## src/rtl/alu_arbiter.sv

```systemverilog
`default_nettype none
// ============================================================================
// Module      : alu_arbiter
// Description : Two-requester round-robin arbiter/sequencer in front of a
//               shared little_alu, with busy timeout and completed-op counter.
// Revision    : 1.0 - initial release
// ============================================================================
module alu_arbiter #(
    parameter int TIMEOUT_CYCLES = 8,
    parameter int CNT_W          = 16
) (
    input  logic             clk,
    input  logic             reset_p,
    input  logic [1:0]       req,
    input  logic [15:0]      a_in0,
    input  logic [15:0]      a_in1,
    input  logic [15:0]      b_in0,
    input  logic [15:0]      b_in1,
    input  logic [2:0]       op_in0,
    input  logic [2:0]       op_in1,
    output logic [1:0]       gnt,
    output logic [1:0]       rsp_valid,
    output logic [31:0]      rsp_result,
    output logic             rsp_err,
    output logic             busy,
    output logic [CNT_W-1:0] ops_done,
    output logic             alu_start_op,
    output logic [15:0]      alu_a,
    output logic [15:0]      alu_b,
    output logic [3:0]       alu_op_sel,
    input  logic             alu_end_op,
    input  logic [31:0]      alu_result
);

    typedef enum logic [1:0] {
        S_IDLE = 2'd0,
        S_BUSY = 2'd1,
        S_RESP = 2'd2
    } state_t;

    localparam logic [7:0]       c_timeout = 8'(TIMEOUT_CYCLES);
    localparam logic [CNT_W-1:0] c_one     = CNT_W'(1);

    state_t           r_state_q,      w_state_d;
    logic             r_prio_q,       w_prio_d;
    logic             r_owner_q,      w_owner_d;
    logic [15:0]      r_a_q,          w_a_d;
    logic [15:0]      r_b_q,          w_b_d;
    logic [2:0]       r_op_q,         w_op_d;
    logic [1:0]       r_gnt_q,        w_gnt_d;
    logic [1:0]       r_rsp_valid_q,  w_rsp_valid_d;
    logic [31:0]      r_rsp_result_q, w_rsp_result_d;
    logic             r_rsp_err_q,    w_rsp_err_d;
    logic [CNT_W-1:0] r_ops_done_q,   w_ops_done_d;
    logic [7:0]       r_bcnt_q,       w_bcnt_d;

    // r_prio_q = 1 means requester 1 currently holds priority
    logic w_win;
    assign w_win = (req == 2'b10) || ((req == 2'b11) && r_prio_q);

    always_comb begin
        w_state_d      = r_state_q;
        w_prio_d       = r_prio_q;
        w_owner_d      = r_owner_q;
        w_a_d          = r_a_q;
        w_b_d          = r_b_q;
        w_op_d         = r_op_q;
        w_gnt_d        = 2'b00;
        w_rsp_valid_d  = 2'b00;
        w_rsp_result_d = r_rsp_result_q;
        w_rsp_err_d    = r_rsp_err_q;
        w_ops_done_d   = r_ops_done_q;
        w_bcnt_d       = r_bcnt_q;

        case (r_state_q)
            S_IDLE: begin
                if (req != 2'b00) begin
                    w_state_d = S_BUSY;
                    w_owner_d = w_win;
                    w_prio_d  = ~w_win;
                    w_a_d     = w_win ? a_in1  : a_in0;
                    w_b_d     = w_win ? b_in1  : b_in0;
                    w_op_d    = w_win ? op_in1 : op_in0;
                    w_gnt_d   = w_win ? 2'b10  : 2'b01;
                    w_bcnt_d  = 8'd1;
                end
            end
            S_BUSY: begin
                w_bcnt_d = r_bcnt_q + 8'd1;
                // end_op has precedence over a timeout on the same edge
                if (alu_end_op) begin
                    w_state_d      = S_RESP;
                    w_rsp_result_d = alu_result;
                    w_rsp_err_d    = 1'b0;
                    w_rsp_valid_d  = r_owner_q ? 2'b10 : 2'b01;
                    w_ops_done_d   = r_ops_done_q + c_one;
                end else if (r_bcnt_q == c_timeout) begin
                    w_state_d      = S_RESP;
                    w_rsp_result_d = 32'd0;
                    w_rsp_err_d    = 1'b1;
                    w_rsp_valid_d  = r_owner_q ? 2'b10 : 2'b01;
                    w_ops_done_d   = r_ops_done_q + c_one;
                end
            end
            S_RESP: begin
                w_state_d = S_IDLE;
            end
            default: begin
                w_state_d = S_IDLE;
            end
        endcase
    end

    always_ff @(posedge clk or posedge reset_p) begin
        if (reset_p) begin
            r_state_q      <= S_IDLE;
            r_prio_q       <= 1'b0;
            r_owner_q      <= 1'b0;
            r_a_q          <= 16'd0;
            r_b_q          <= 16'd0;
            r_op_q         <= 3'd0;
            r_gnt_q        <= 2'b00;
            r_rsp_valid_q  <= 2'b00;
            r_rsp_result_q <= 32'd0;
            r_rsp_err_q    <= 1'b0;
            r_ops_done_q   <= '0;
            r_bcnt_q       <= 8'd0;
        end else begin
            r_state_q      <= w_state_d;
            r_prio_q       <= w_prio_d;
            r_owner_q      <= w_owner_d;
            r_a_q          <= w_a_d;
            r_b_q          <= w_b_d;
            r_op_q         <= w_op_d;
            r_gnt_q        <= w_gnt_d;
            r_rsp_valid_q  <= w_rsp_valid_d;
            r_rsp_result_q <= w_rsp_result_d;
            r_rsp_err_q    <= w_rsp_err_d;
            r_ops_done_q   <= w_ops_done_d;
            r_bcnt_q       <= w_bcnt_d;
        end
    end

    // start_op is decoded from state so an async reset drops it immediately
    assign busy         = (r_state_q != S_IDLE);
    assign alu_start_op = (r_state_q == S_BUSY);
    assign alu_a        = r_a_q;
    assign alu_b        = r_b_q;
    assign alu_op_sel   = {1'b0, r_op_q};
    assign gnt          = r_gnt_q;
    assign rsp_valid    = r_rsp_valid_q;
    assign rsp_result   = r_rsp_result_q;
    assign rsp_err      = r_rsp_err_q;
    assign ops_done     = r_ops_done_q;

endmodule
`default_nettype wire
```

## config.mk

```make
export PLATFORM = asap7
export DESIGN_NAME = alu_arbiter
export DESIGN_NICKNAME = d
export VERILOG_FILES = /design/src/rtl/alu_arbiter.sv
export SDC_FILE = /design/constraint.sdc
export NUM_CORES = 1
export LEC_CHECK = 0
export BUFFER_PORTS_ARGS = -buffer_cell BUFx2_ASAP7_75t_R
export CORE_ASPECT_RATIO = 0.75
export CORE_MARGIN = 2
export CORE_UTILIZATION = 40
export CORNER = WC
export DETAILED_ROUTE_END_ITERATION = 8
export GPL_TIMING_DRIVEN = 0
export PLACE_DENSITY = 0.69
export SKIP_CTS_REPAIR_TIMING = 1
export SYNTH_ARGS = -nofsm -noshare
export SYNTH_HDL_FRONTEND = slang
export SYNTH_SLANG_ARGS = --single-unit
```

## constraint.sdc

```tcl
# times in ps, capacitances in fF
create_clock -name clk -period 565 [get_ports clk]
set_input_delay 56.5 -clock clk [delete_from_list [all_inputs] [get_ports clk]]
set_output_delay 56.5 -clock clk [all_outputs]
set_load 0.5 [all_outputs]
```

==> results of run 1 <==
==> report_power, final <==
part	internal (W)	switching, W	leakage [nW]
sequential	0.000252	0.0000292	226
clock	0.0000376	0.0000550	29.7
combinational	0.000219	0.000157	620
==> placed cells by master, fill, tap and decap left out, drive strengths merged <==
cell	count
NOR2	5
OR3	7
OR5	5
AND5	1
TIELO	1
XNOR2	13
OA21	2
OA211	2
AOI22	1
AO222	35
AND2	5
AOI21	2
AND3	4
OAI21	8
BUF	339
AND4	1
OAI22	1
NAND2	4
DFFASRHQN	100
INV	109
AO32	32
OR2	1
AO21	7
TIEHI	100
OR4	8
==> final cells by class <==
cell class	count	area, um^2	area share, %
flip-flops and latches	100	37.91	40.34
plain buffers	58	4.374	4.655
well taps	80	2.333	2.483
multi-input cells	144	18.44	19.63
clock inverters	4	0.3791	0.4034
tie cells	101	4.418	4.701
clock buffers	12	1.371	1.458
inverters	105	4.636	4.934
repair buffers	269	20.11	21.40
==> layer usage <==
| metal | vias up | global-route usage (%) | part of all wire, % |
|---|---|---|---|
| M1 | 2023 | - | - |
| M2 | 2865 | 14.62 | 34 |
| M3 | 443 | 11.48 | 40 |
| M4 | 98 | 7.032 | 20 |
| M5 | 2 | 3.018 | 6.8 |
| M6 | 0 | 0 | 0 |
| M7 | - | 0 | 0 |
==> flip-flops by register name (all words and copies together) (netlist names) <==
signal,cells
r_op_q,3
r_prio_q,1
r_bcnt_q,8
r_state_q,2
alu_b,16
rsp_result,32
ops_done,16
gnt,2
rsp_valid,2
rsp_err,1
r_owner_q,1
alu_a,16
==> how the worst max path moves through the flow <==
stage | start | to | slack, ps
after CTS | r_state_q[0]$_DFFE_PP0P_ | alu_start_op | 53
final | r_state_q[0]$_DFFE_PP0P_ | alu_start_op | 56
after floorplan | reset_p | alu_a[0]$_DFFE_PP0P_ | 40
after global routing | r_state_q[0]$_DFFE_PP0P_ | alu_start_op | 34
after detailed placement | r_state_q[0]$_DFFE_PP0P_ | ops_done[14]$_DFFE_PP0P_ | 84
after global placement | reset_p | gnt[1]$_DFF_PP0_ | -118
==> stage by stage <==
| stage | util (%) | instance area (um^2) | hold WS, ps | instances | power, W |
|---|---|---|---|---|---|
| 2_1_floorplan | - | 69.74 | 76.86 | 508 | 0.0005064 |
| 3_3_place_gp | 54.39 | 86.28 | 86.52 | 783 | 0.0006185 |
| 3_5_place_dp | 54.83 | 86.97 | 87.07 | 785 | 0.0006231 |
| 4_1_cts | 55.93 | 88.72 | -30.86 | 801 | 0.0007143 |
| 5_1_grt | 59.24 | 93.97 | 3.644 | 873 | 0.0007851 |
| 6_report | 59.24 | 93.97 | 12.94 | 873 | 0.0007504 |
==> logic make-up after synthesis <==
logic type      share of synthesized area, %
simple gates                           5.952
buf+inv                                13.71
xor+xnor                               3.344
other cells                           0.1337
flops                                  57.96
compound gates                         18.90
==> critical path: stages (launching register included) <==
cell	delay, ps
DFFASRHQNx1_ASAP7_75t_R	129
INVx1_ASAP7_75t_R	38
NAND2x1_ASAP7_75t_R	31
INVx1_ASAP7_75t_R	54
BUFx2_ASAP7_75t_R	65
BUFx2_ASAP7_75t_R	37
==> impl_table.tex, run 1 <==
\begin{tabular}{lr}
\hline
Metric & Value \\
\hline
\multicolumn{2}{l}{\textbf{Clock network}} \\
\quad Clk buf depth & 2 \\
\quad Clock-pin slew reported for the worst setup and hold paths after clock tree synthesis & 43 ps \\
\quad Root buffer cell & BUFx4\_ASAP7\_75t\_R \\
\quad CTS tree & done \\
\quad Later-pin clock latency in the skew report & $\sim$97 ps \\
\quad H-tree lvl count & 3 \\
\quad CTS buffer count & 9 \\
\quad Sink Count & 100 \\
\multicolumn{2}{l}{\textbf{Yosys}} \\
\quad Number of warnings reported in the yosys synthesis log & 1 \\
\quad Sequential area share after synthesis & 57.96\% \\
\quad Synthesized area divided by synthesized cell count & 0.1599 um\^{}2 \\
\quad Fraction of synthesized cell area taken by the top area cell type & 57.96\% \\
\quad Top cells by area in the synthesized netlist & DFFASRHQNx1\_ASAP7\_75t\_R 58\%, AO222x2\_ASAP7\_75t\_R 9.4\%, INVx1\_ASAP7\_75t\_R 7.0\% \\
\quad Post-synthesis cell type with the largest combined area & DFFASRHQNx1\_ASAP7\_75t\_R \\
\quad Count of different cell masters after synthesis & 27 \\
\quad Combined area of all synthesized cells & around 65 um\^{}2 \\
\quad Most common cell in the netlist & INVx1\_ASAP7\_75t\_R \\
\quad Top cells by instance count after synthesis & 105 x INVx1\_ASAP7\_75t\_R, 100 x DFFASRHQNx1\_ASAP7\_75t\_R, 56 x BUFx2\_ASAP7\_75t\_R \\
\quad Share of synthesized registers carrying an async set or reset & 100.0\% \\
\quad Number of cells produced by synthesis & 409 \\
\quad Primary flip-flop cell chosen by synthesis mapping & DFFASRHQNx1\_ASAP7\_75t\_R \\
\quad Seq cells post-synth & 100 \\
\multicolumn{2}{l}{\textbf{Power and ir drop}} \\
\quad Pwr Density & 7986 mW/mm\^{}2 \\
\quad Leakage & 875.5 nW \\
\quad Highest ir drop seen on vdd & 3.103 mV \\
\multicolumn{2}{l}{\textbf{Place}} \\
\quad GPL Wtd Cong & between 0.5 and 0.6 \\
\quad Count of input and output buffers & $\sim$200 \\
\quad DP HPWL & 1.396 mm \\
\quad Worst setup slack after placement & 83.61 ps \\
\multicolumn{2}{l}{\textbf{Floorplanning}} \\
\quad Std-Cell Core Area & 158.6 um\^{}2 \\
\quad Initial core utilization & 41.23\% \\
\quad Vertical die dimension & 15.07 um \\
\quad Die extent in x & 18.77 um \\
\quad Die Footprint & 282.9 um\^{}2 \\
\quad Count of boundary I/O pins & 198 \\
\quad Placement Rows & 40 \\
\multicolumn{2}{l}{\textbf{Route}} \\
\quad M2 layer wirelength in the final routing & approximately 600 um \\
\quad Residual DRC count & 0 \\
\quad M3 WL & $\sim$700 um \\
\quad Detailed-router iteration count before antenna repair & 4 \\
\quad DR vias & 5431 \\
\quad M4 wirelength from detailed routing & 355 um \\
\quad ANT nets after route & 0 \\
\quad Via density per instance & about 6.2 \\
\quad Count of routing violations after the opening detailed-route iteration & 139 \\
\quad Total wire length after detailed routing & 1.790 mm \\
\quad Average wire per cell in the routed design & 2.050 um \\
\multicolumn{2}{l}{\textbf{Worst hold path}} \\
\quad Worst min-delay path endpoint & rsp\_result[14]\$\_DFFE\_PP0P\_ \\
\quad HP Start & alu\_result[14] \\
\quad Number of cells traversed by the worst hold path & 3 \\
\quad Hold crit path type & in -> reg \\
\multicolumn{2}{l}{\textbf{STA}} \\
\quad Share of the clock period used by the worst path after layout & 90.06\% \\
\quad Fmax & roughly 2000 MHz \\
\quad Layout Skew & 6.186 ps \\
\quad Hold violation count in the final report & 0 \\
\quad RSZ-0062 raised after global routing & no \\
\quad Worst Tran Pin Value & 117.9 ps \\
\quad Final worst slack & around 56 ps \\
\quad Setup TNS & 0 ps \\
\quad Post-route minimum period & 508.8 ps \\
\quad Worst slew margin relative to its limit & between 60\% and 70\% \\
\quad Setup violations, final & 0 \\
\quad Pins over their slew limit & 0 \\
\multicolumn{2}{l}{\textbf{Cells and area}} \\
\quad Final nets & between 800 and 900 \\
\quad Share of final-layout standard cells stronger than drive strength 1 & about 50\% \\
\quad Number of filler cells placed in the layout & 823 \\
\quad Final antenna diode count & 0 \\
\quad Area growth syn-to-layout & 43.67\% \\
\multicolumn{2}{l}{\textbf{Setup path}} \\
\quad Data arrival at the endpoint of the critical path & between 400 and 500 ps \\
\quad Worst Reg-to-Reg Cells & 7 \\
\quad Reg2Reg Capture Point & ops\_done[14]\$\_DFFE\_PP0P\_ \\
\quad Required time of the critical path & 508 ps \\
\quad Worst reg-to-reg setup slack & 75 ps \\
\quad Type of the setup path with the least slack & reg -> out \\
\quad Startpoint type of the worst setup path & flip-flop \\
\quad Launch instance of the worst register-to-register path & r\_state\_q[0]\$\_DFFE\_PP0P\_ \\
\quad Type of destination of the critical path & primary output \\
\quad Largest fanout on the critical path & 10 \\
\multicolumn{2}{l}{\textbf{Flow run}} \\
\quad Count of max-cap constraint violations & 0 \\
\multicolumn{2}{l}{\textbf{GRT}} \\
\quad Sum of overflow across all layers after global routing & 0 \\
\quad Largest net degree at the start of global routing & 42 \\
\quad Combined global-route utilization of all metal layers & 7.170\% \\
\quad First-pass GRT wire length & 2.565 mm \\
\quad Vias in the first global route & 4846 \\
\multicolumn{2}{l}{\textbf{Run status}} \\
\quad Run status & finished clean \\
\hline
\end{tabular}
(Power assumes the default switching activity.)
==> inputs of run 2 (changes only) <==
--- a/config.mk
+++ b/config.mk
@@ -10,6 +10,7 @@
 export CORE_MARGIN = 2
 export CORE_UTILIZATION = 40
 export CORNER = WC
+export CTS_BUF_LIST = BUFx4_ASAP7_75t_R
 export DETAILED_ROUTE_END_ITERATION = 8
 export GPL_TIMING_DRIVEN = 0
 export PLACE_DENSITY = 0.69
==> run 2 against run 1 <==
Register-to-register slack about the same. Non-clock buffer count unchanged. Final cell count unchanged. Combinational power about the same. Sequential share of layout area up 0.10 points. Sequential cell count unchanged. Utilization down 0.15 points. Clock skew up 0.072 ps. Setup slack about the same. Worst hold slack worse by 0.065 ps. Critical path type unchanged. Largest power group unchanged.
==> impl_table.tex, run 2 (same netlist as run 1, synthesis figures left out) <==
\begin{tabular}{lr}
\hline
Metric & Value \\
\hline
\multicolumn{2}{l}{\textbf{Setup path}} \\
\quad Type of destination of the critical path & primary output \\
\quad Maximum cell stage delay along the critical path & between 100 and 150 ps \\
\quad Required time of the critical path & 508 ps \\
\quad Series of cell instances along the critical path & INVx1 > NAND2x1 > INVx1 > BUFx2 > BUFx2 \\
\quad Largest fanout on the critical path & 10 \\
\quad Data arrival at the endpoint of the critical path & between 400 and 500 ps \\
\quad Type of the setup path with the least slack & reg -> out \\
\quad Startpoint type of the worst setup path & flip-flop \\
\quad Slowest cell on the critical path & DFFASRHQNx1\_ASAP7\_75t\_R \\
\multicolumn{2}{l}{\textbf{Flow run}} \\
\quad Count of max-cap constraint violations & 0 \\
\multicolumn{2}{l}{\textbf{Power and ir drop}} \\
\quad Leakage & 870.1 nW \\
\quad Highest ir drop seen on vdd & 3.090 mV \\
\quad Overall power consumption & 0.0007421 W \\
\quad Pwr Density & 7916 mW/mm\^{}2 \\
\multicolumn{2}{l}{\textbf{GRT}} \\
\quad First-pass GRT wire length & 2.566 mm \\
\quad Largest net degree at the start of global routing & 42 \\
\quad Sum of overflow across all layers after global routing & 0 \\
\quad Combined global-route utilization of all metal layers & 7.168\% \\
\quad Vias in the first global route & around 4800 \\
\multicolumn{2}{l}{\textbf{Run status}} \\
\quad Run status & finished clean \\
\multicolumn{2}{l}{\textbf{Clock network}} \\
\quad Later-pin clock latency in the skew report & 97 ps \\
\quad CTS buffer count & 9 \\
\quad H-tree lvl count & 3 \\
\quad CTS tree & done \\
\quad Clock-pin slew reported for the worst setup and hold paths after clock tree synthesis & 43 ps \\
\quad Sink Count & 100 \\
\quad Root buffer cell & BUFx4\_ASAP7\_75t\_R \\
\quad Clk buf depth & 2 \\
\multicolumn{2}{l}{\textbf{Floorplanning}} \\
\quad Placement Rows & 40 \\
\quad Die Footprint & 282.9 um\^{}2 \\
\quad Initial core utilization & 41.23\% \\
\quad Vertical die dimension & 15.07 um \\
\quad Std-Cell Core Area & 158.6 um\^{}2 \\
\quad Die extent in x & 18.77 um \\
\quad Count of boundary I/O pins & 198 \\
\multicolumn{2}{l}{\textbf{STA}} \\
\quad Post-route minimum period & 508.8 ps \\
\quad Worst slew margin relative to its limit & 62.79\% \\
\quad Fmax & 1965 MHz \\
\quad RSZ-0062 raised after global routing & no \\
\quad Setup violations, final & 0 \\
\quad Share of the clock period used by the worst path after layout & 90.05\% \\
\quad Layout Skew & 6.257 ps \\
\quad Hold violation count in the final report & 0 \\
\quad Setup TNS & 0 ps \\
\quad Pins over their slew limit & 0 \\
\quad Worst Tran Pin Value & 119.1 ps \\
\multicolumn{2}{l}{\textbf{Cells and area}} \\
\quad Count of non-filler cells in the finished layout & roughly 870 \\
\quad Final nets & 895 \\
\quad Number of filler cells placed in the layout & approximately 830 \\
\quad Share of final-layout standard cells stronger than drive strength 1 & 49.81\% \\
\quad Top library cells by usage in the layout, fill and taps aside & 323 x BUFx2\_ASAP7\_75t\_R, 104 x INVx1\_ASAP7\_75t\_R, 100 x DFFASRHQNx1\_ASAP7\_75t\_R, 100 x TIEHIx1\_ASAP7\_75t\_R, 35 x AO222x2\_ASAP7\_75t\_R \\
\quad Utilization after layout & 59.09\% \\
\quad Area growth syn-to-layout & 43.31\% \\
\quad Final Instance Area & 93.73 um\^{}2 \\
\quad Max FFs per register & 32 \\
\quad Most common cell after layout, fill and taps aside & BUFx2\_ASAP7\_75t\_R \\
\quad Final antenna diode count & 0 \\
\multicolumn{2}{l}{\textbf{Route}} \\
\quad Count of routing violations after the opening detailed-route iteration & 162 \\
\quad Detailed-router iteration count before antenna repair & 4 \\
\quad Total wire length after detailed routing & between 1.5 and 2 mm \\
\quad Residual DRC count & 0 \\
\quad Average wire per cell in the routed design & 2.054 um \\
\quad Via density per instance & 6.247 \\
\quad DR vias & 5454 \\
\quad ANT nets after route & 0 \\
\multicolumn{2}{l}{\textbf{Worst hold path}} \\
\quad Hold crit path type & in -> reg \\
\multicolumn{2}{l}{\textbf{Place}} \\
\quad GPL Wtd Cong & 0.5661 \\
\quad DP HPWL & 1.396 mm \\
\quad Placed Instance Area & 86.97 um\^{}2 \\
\quad Cell Count Post-Placement & about 790 \\
\quad Count of input and output buffers & 195 \\
\hline
\end{tabular}
run 2: stage by stage:
step,hold slack (ps),setup WS (ps)
floorplan,76.86,39.77
global placement,86.52,-117.7
detailed placement,87.07,83.61
CTS,-30.86,52.59
global route,3.608,33.56
finish,12.87,56.19
run 2: final timing paths:
| path | startpoint | endpoint | slack, ps | cells after the start |
|---|---|---|---|---|
| max | r_state_q[0]$_DFFE_PP0P_ | alu_start_op | 56 | 5 |
| min | alu_result[14] | rsp_result[14]$_DFFE_PP0P_ | 13 | 3 |
| max reg2reg | r_state_q[0]$_DFFE_PP0P_ | ops_done[14]$_DFFE_PP0P_ | 76 | 7 |
| min reg2reg | r_owner_q$_DFFE_PP0P_ | rsp_valid[1]$_DFF_PP0_ | 86 | 1 |
| max in group asynchronous | reset_p | r_bcnt_q[4]$_DFFE_PP0P_ | 431 | 5 |
| min in group asynchronous | reset_p | rsp_result[15]$_DFFE_PP0P_ | 25 | 4 |
run 2: final cells by class:
class,count,area [um^2],share of cell area (%)
tie,101,4.418,4.713
inverter,105,4.636,4.946
sequential,100,37.91,40.44
tap,80,2.333,2.489
timing repair buffer,269,20.11,21.45
clock inverter,6,0.4957,0.5289
clock buffer,10,1.021,1.089
buffer,58,4.374,4.666
multi-input combinational,144,18.44,19.68
run 2: worst max-delay path, delay by kind of cell, from the launching register on:
| kind | cells | cell delay [ps] |
|---|---|---|
| buf+inv | 4 | 194 |
| flops | 1 | 129 |
| simple gates | 1 | 31 |
run 2: routing by layer:
metal / up-vias / track usage, % / wire (um) / share of wire [%]
M7: - / 0 / 0 / 0
M6: 0 / 0 / 0 / 0
M5: 2 / 3.018 / 121 / 6.7
M4: 94 / 7.032 / 356 / 20
M3: 455 / 11.48 / 714 / 40
M2: 2881 / 14.61 / 601 / 34
M1: 2022 / - / - / -
run 2: power by group:
group	internal (W)	switching (W)
logic	0.000219	0.000157
registers	0.000252	0.0000292
clock network	0.0000290	0.0000554
==> inputs of run 3 (changes only) <==
--- a/config.mk
+++ b/config.mk
@@ -8,12 +8,12 @@
 export BUFFER_PORTS_ARGS = -buffer_cell BUFx2_ASAP7_75t_R
 export CORE_ASPECT_RATIO = 0.75
 export CORE_MARGIN = 2
-export CORE_UTILIZATION = 40
+export CORE_UTILIZATION = 52
 export CORNER = WC
 export CTS_BUF_LIST = BUFx4_ASAP7_75t_R
 export DETAILED_ROUTE_END_ITERATION = 8
 export GPL_TIMING_DRIVEN = 0
-export PLACE_DENSITY = 0.69
+export PLACE_DENSITY = 0.85
 export SKIP_CTS_REPAIR_TIMING = 1
 export SYNTH_ARGS = -nofsm -noshare
 export SYNTH_HDL_FRONTEND = slang
==> run 3 against run 2 <==
Critical path depth did not move. Final cell count fell by 1.1%. Clock skew rose by 1.4 ps.
==> impl_table.tex, run 3 (same netlist as run 1, synthesis figures left out) <==
\begin{tabular}{lr}
\hline
Metric & Value \\
\hline
\multicolumn{2}{l}{\textbf{Run status}} \\
\quad Run status & finished clean \\
\multicolumn{2}{l}{\textbf{Setup path}} \\
\quad Worst reg-to-reg setup slack & 72 ps \\
\quad Reg2Reg Capture Point & ops\_done[5]\$\_DFFE\_PP0P\_ \\
\quad Launch instance of the worst register-to-register path & r\_state\_q[0]\$\_DFFE\_PP0P\_ \\
\quad Launch point of the critical path & r\_state\_q[0]\$\_DFFE\_PP0P\_ \\
\quad Largest fanout on the critical path & 10 \\
\quad Type of the setup path with the least slack & reg -> out \\
\quad Type of destination of the critical path & primary output \\
\quad Required time of the critical path & 508 ps \\
\quad Startpoint type of the worst setup path & flip-flop \\
\quad Data arrival at the endpoint of the critical path & 458 ps \\
\quad Worst Reg-to-Reg Cells & 7 \\
\multicolumn{2}{l}{\textbf{Route}} \\
\quad ANT nets after route & 0 \\
\quad Total wire length after detailed routing & 1.870 mm \\
\quad Via density per instance & around 6.6 \\
\quad DR vias & 5669 \\
\quad Count of routing violations after the opening detailed-route iteration & 215 \\
\quad Detailed-router iteration count before antenna repair & 4 \\
\quad Average wire per cell in the routed design & $\sim$2.2 um \\
\quad Residual DRC count & 0 \\
\multicolumn{2}{l}{\textbf{Power and ir drop}} \\
\quad Pwr Density & between 8000 and 9000 mW/mm\^{}2 \\
\quad Switching share of total power & 33.22\% \\
\quad Fraction of power consumed by the clock network & between 10 and 15\% \\
\quad Cell-internal power & 0.0004999 W \\
\quad Overall power consumption & 0.0007499 W \\
\quad Highest ir drop seen on vdd & 2.506 mV \\
\quad Combinational Power Share & 51.2\% \\
\quad Leakage & 870.4 nW \\
\quad Net Sw Power & 0.0002491 W \\
\quad Flop pwr share & 37.7\% \\
\multicolumn{2}{l}{\textbf{Floorplanning}} \\
\quad Std-Cell Core Area & 121.5 um\^{}2 \\
\quad Die Footprint & 232.4 um\^{}2 \\
\quad Placement Rows & 35 \\
\quad Vertical die dimension & 13.71 um \\
\quad Die extent in x & roughly 17 um \\
\quad Count of boundary I/O pins & around 200 \\
\quad Initial core utilization & 53.85\% \\
\multicolumn{2}{l}{\textbf{Flow run}} \\
\quad Count of max-cap constraint violations & 0 \\
\multicolumn{2}{l}{\textbf{STA}} \\
\quad Post-route minimum period & 514.2 ps \\
\quad Final Hold Slack & 14.91 ps \\
\quad Pins over their slew limit & 0 \\
\quad Setup violations, final & 0 \\
\quad Share of the clock period used by the worst path after layout & 91.00\% \\
\quad Hold violation count in the final report & 0 \\
\quad Fmax & about 2000 MHz \\
\quad Setup TNS & 0 ps \\
\quad Worst slew margin relative to its limit & 61.52\% \\
\quad RSZ-0062 raised after global routing & no \\
\quad Final worst slack & 50.83 ps \\
\quad Worst Tran Pin Value & 123.1 ps \\
\quad Layout Skew & 7.676 ps \\
\multicolumn{2}{l}{\textbf{Worst hold path}} \\
\quad Worst min-delay path endpoint & rsp\_result[26]\$\_DFFE\_PP0P\_ \\
\quad Hold crit path type & in -> reg \\
\quad HP Start & alu\_result[26] \\
\quad Number of cells traversed by the worst hold path & 3 \\
\multicolumn{2}{l}{\textbf{Place}} \\
\quad GPL Wtd Cong & 0.5806 \\
\quad Placed Instance Area & a little under 90 um\^{}2 \\
\quad DP HPWL & 1.384 mm \\
\quad Count of input and output buffers & 195 \\
\quad Worst setup slack after placement & about 81 ps \\
\multicolumn{2}{l}{\textbf{Cells and area}} \\
\quad Final antenna diode count & 0 \\
\quad Most common cell after layout, fill and taps aside & BUFx2\_ASAP7\_75t\_R \\
\quad Share of final-layout standard cells stronger than drive strength 1 & 49.81\% \\
\quad Area growth syn-to-layout & 42.89\% \\
\quad Top library cells by usage in the layout, fill and taps aside & 323 x BUFx2\_ASAP7\_75t\_R, 104 x INVx1\_ASAP7\_75t\_R, 100 x DFFASRHQNx1\_ASAP7\_75t\_R, 100 x TIEHIx1\_ASAP7\_75t\_R, 35 x AO222x2\_ASAP7\_75t\_R \\
\quad Final nets & 895 \\
\quad Number of filler cells placed in the layout & 564 \\
\quad Final Instance Area & 93.46 um\^{}2 \\
\quad Max FFs per register & 32 \\
\multicolumn{2}{l}{\textbf{GRT}} \\
\quad Vias in the first global route & 4884 \\
\quad First-pass GRT wire length & $\sim$2.6 mm \\
\quad Combined global-route utilization of all metal layers & under 10\% \\
\quad Largest net degree at the start of global routing & 43 \\
\quad Sum of overflow across all layers after global routing & 0 \\
\multicolumn{2}{l}{\textbf{Clock network}} \\
\quad CTS buffer count & 9 \\
\quad Later-pin clock latency in the skew report & 96 ps \\
\quad Sink Count & 100 \\
\quad Root buffer cell & BUFx4\_ASAP7\_75t\_R \\
\quad Clk buf depth & 2 \\
\quad Clock-pin slew reported for the worst setup and hold paths after clock tree synthesis & 44 ps \\
\quad CTS tree & done \\
\quad H-tree lvl count & 3 \\
\hline
\end{tabular}
-- run 3: critical path, cell delays in order, from the launching register on --
cell                     delay, ps
DFFASRHQNx1_ASAP7_75t_R        131
INVx1_ASAP7_75t_R               38
NAND2x1_ASAP7_75t_R             31
INVx1_ASAP7_75t_R               55
BUFx2_ASAP7_75t_R               67
BUFx2_ASAP7_75t_R               38
-- run 3: worst max-delay path by stage --
stage	slack, ps	depth (start not counted)	endpoint
2_1_floorplan	40	1	alu_a[0]$_DFFE_PP0P_
3_3_place_gp	-94	2	alu_b[0]$_DFFE_PP0P_
3_5_place_dp	81	7	ops_done[14]$_DFFE_PP0P_
4_1_cts	50	5	alu_start_op
5_1_grt	30	5	alu_start_op
6_report	51	5	alu_start_op
-- run 3: cell type report --
type | count | area (um^2) | area share (%)
Buffer | 58 | 4.374 | 4.680
Sequential cell | 100 | 37.91 | 40.56
Tie cell | 101 | 4.418 | 4.727
Clock inverter | 6 | 0.5103 | 0.5460
Timing Repair Buffer | 269 | 20.11 | 21.51
Multi-Input combinational cell | 144 | 18.44 | 19.73
Tap cell | 70 | 2.041 | 2.184
Clock buffer | 10 | 1.021 | 1.092
Inverter | 105 | 4.636 | 4.961
-- run 3: per-stage QoR --
step                std cells  utilization (%)
floorplan                 508                -
global placement          773            70.80
finish                    863            76.95
global route              863            76.95
CTS                       791            72.63
detailed placement        775            71.37
-- run 3: per-layer routing --
metal  part of all wire [%]  wire [um]  track usage (%)  vias to the layer above
M5                      5.2         98            3.242                        2
M7                        0          0                0                        -
M4                       19        348            6.728                      100
M3                       45        850            14.59                      580
M6                        0          0                0                        0
M2                       31        572            18.03                     2964
M1                        -          -                -                     2023
-- run 3: power by group through the flow --
| stage | Clock (W) | Combinational, W | Sequential (W) |
|---|---|---|---|
| after global placement | 0 | 0.000329 | 0.000286 |
| final | 0.0000837 | 0.000384 | 0.000282 |
| after CTS | 0.0000847 | 0.000338 | 0.000282 |
| after detailed placement | 0 | 0.000337 | 0.000287 |
| after floorplan | 0 | 0.000223 | 0.000283 |
| after global routing | 0.0000893 | 0.000404 | 0.000287 |
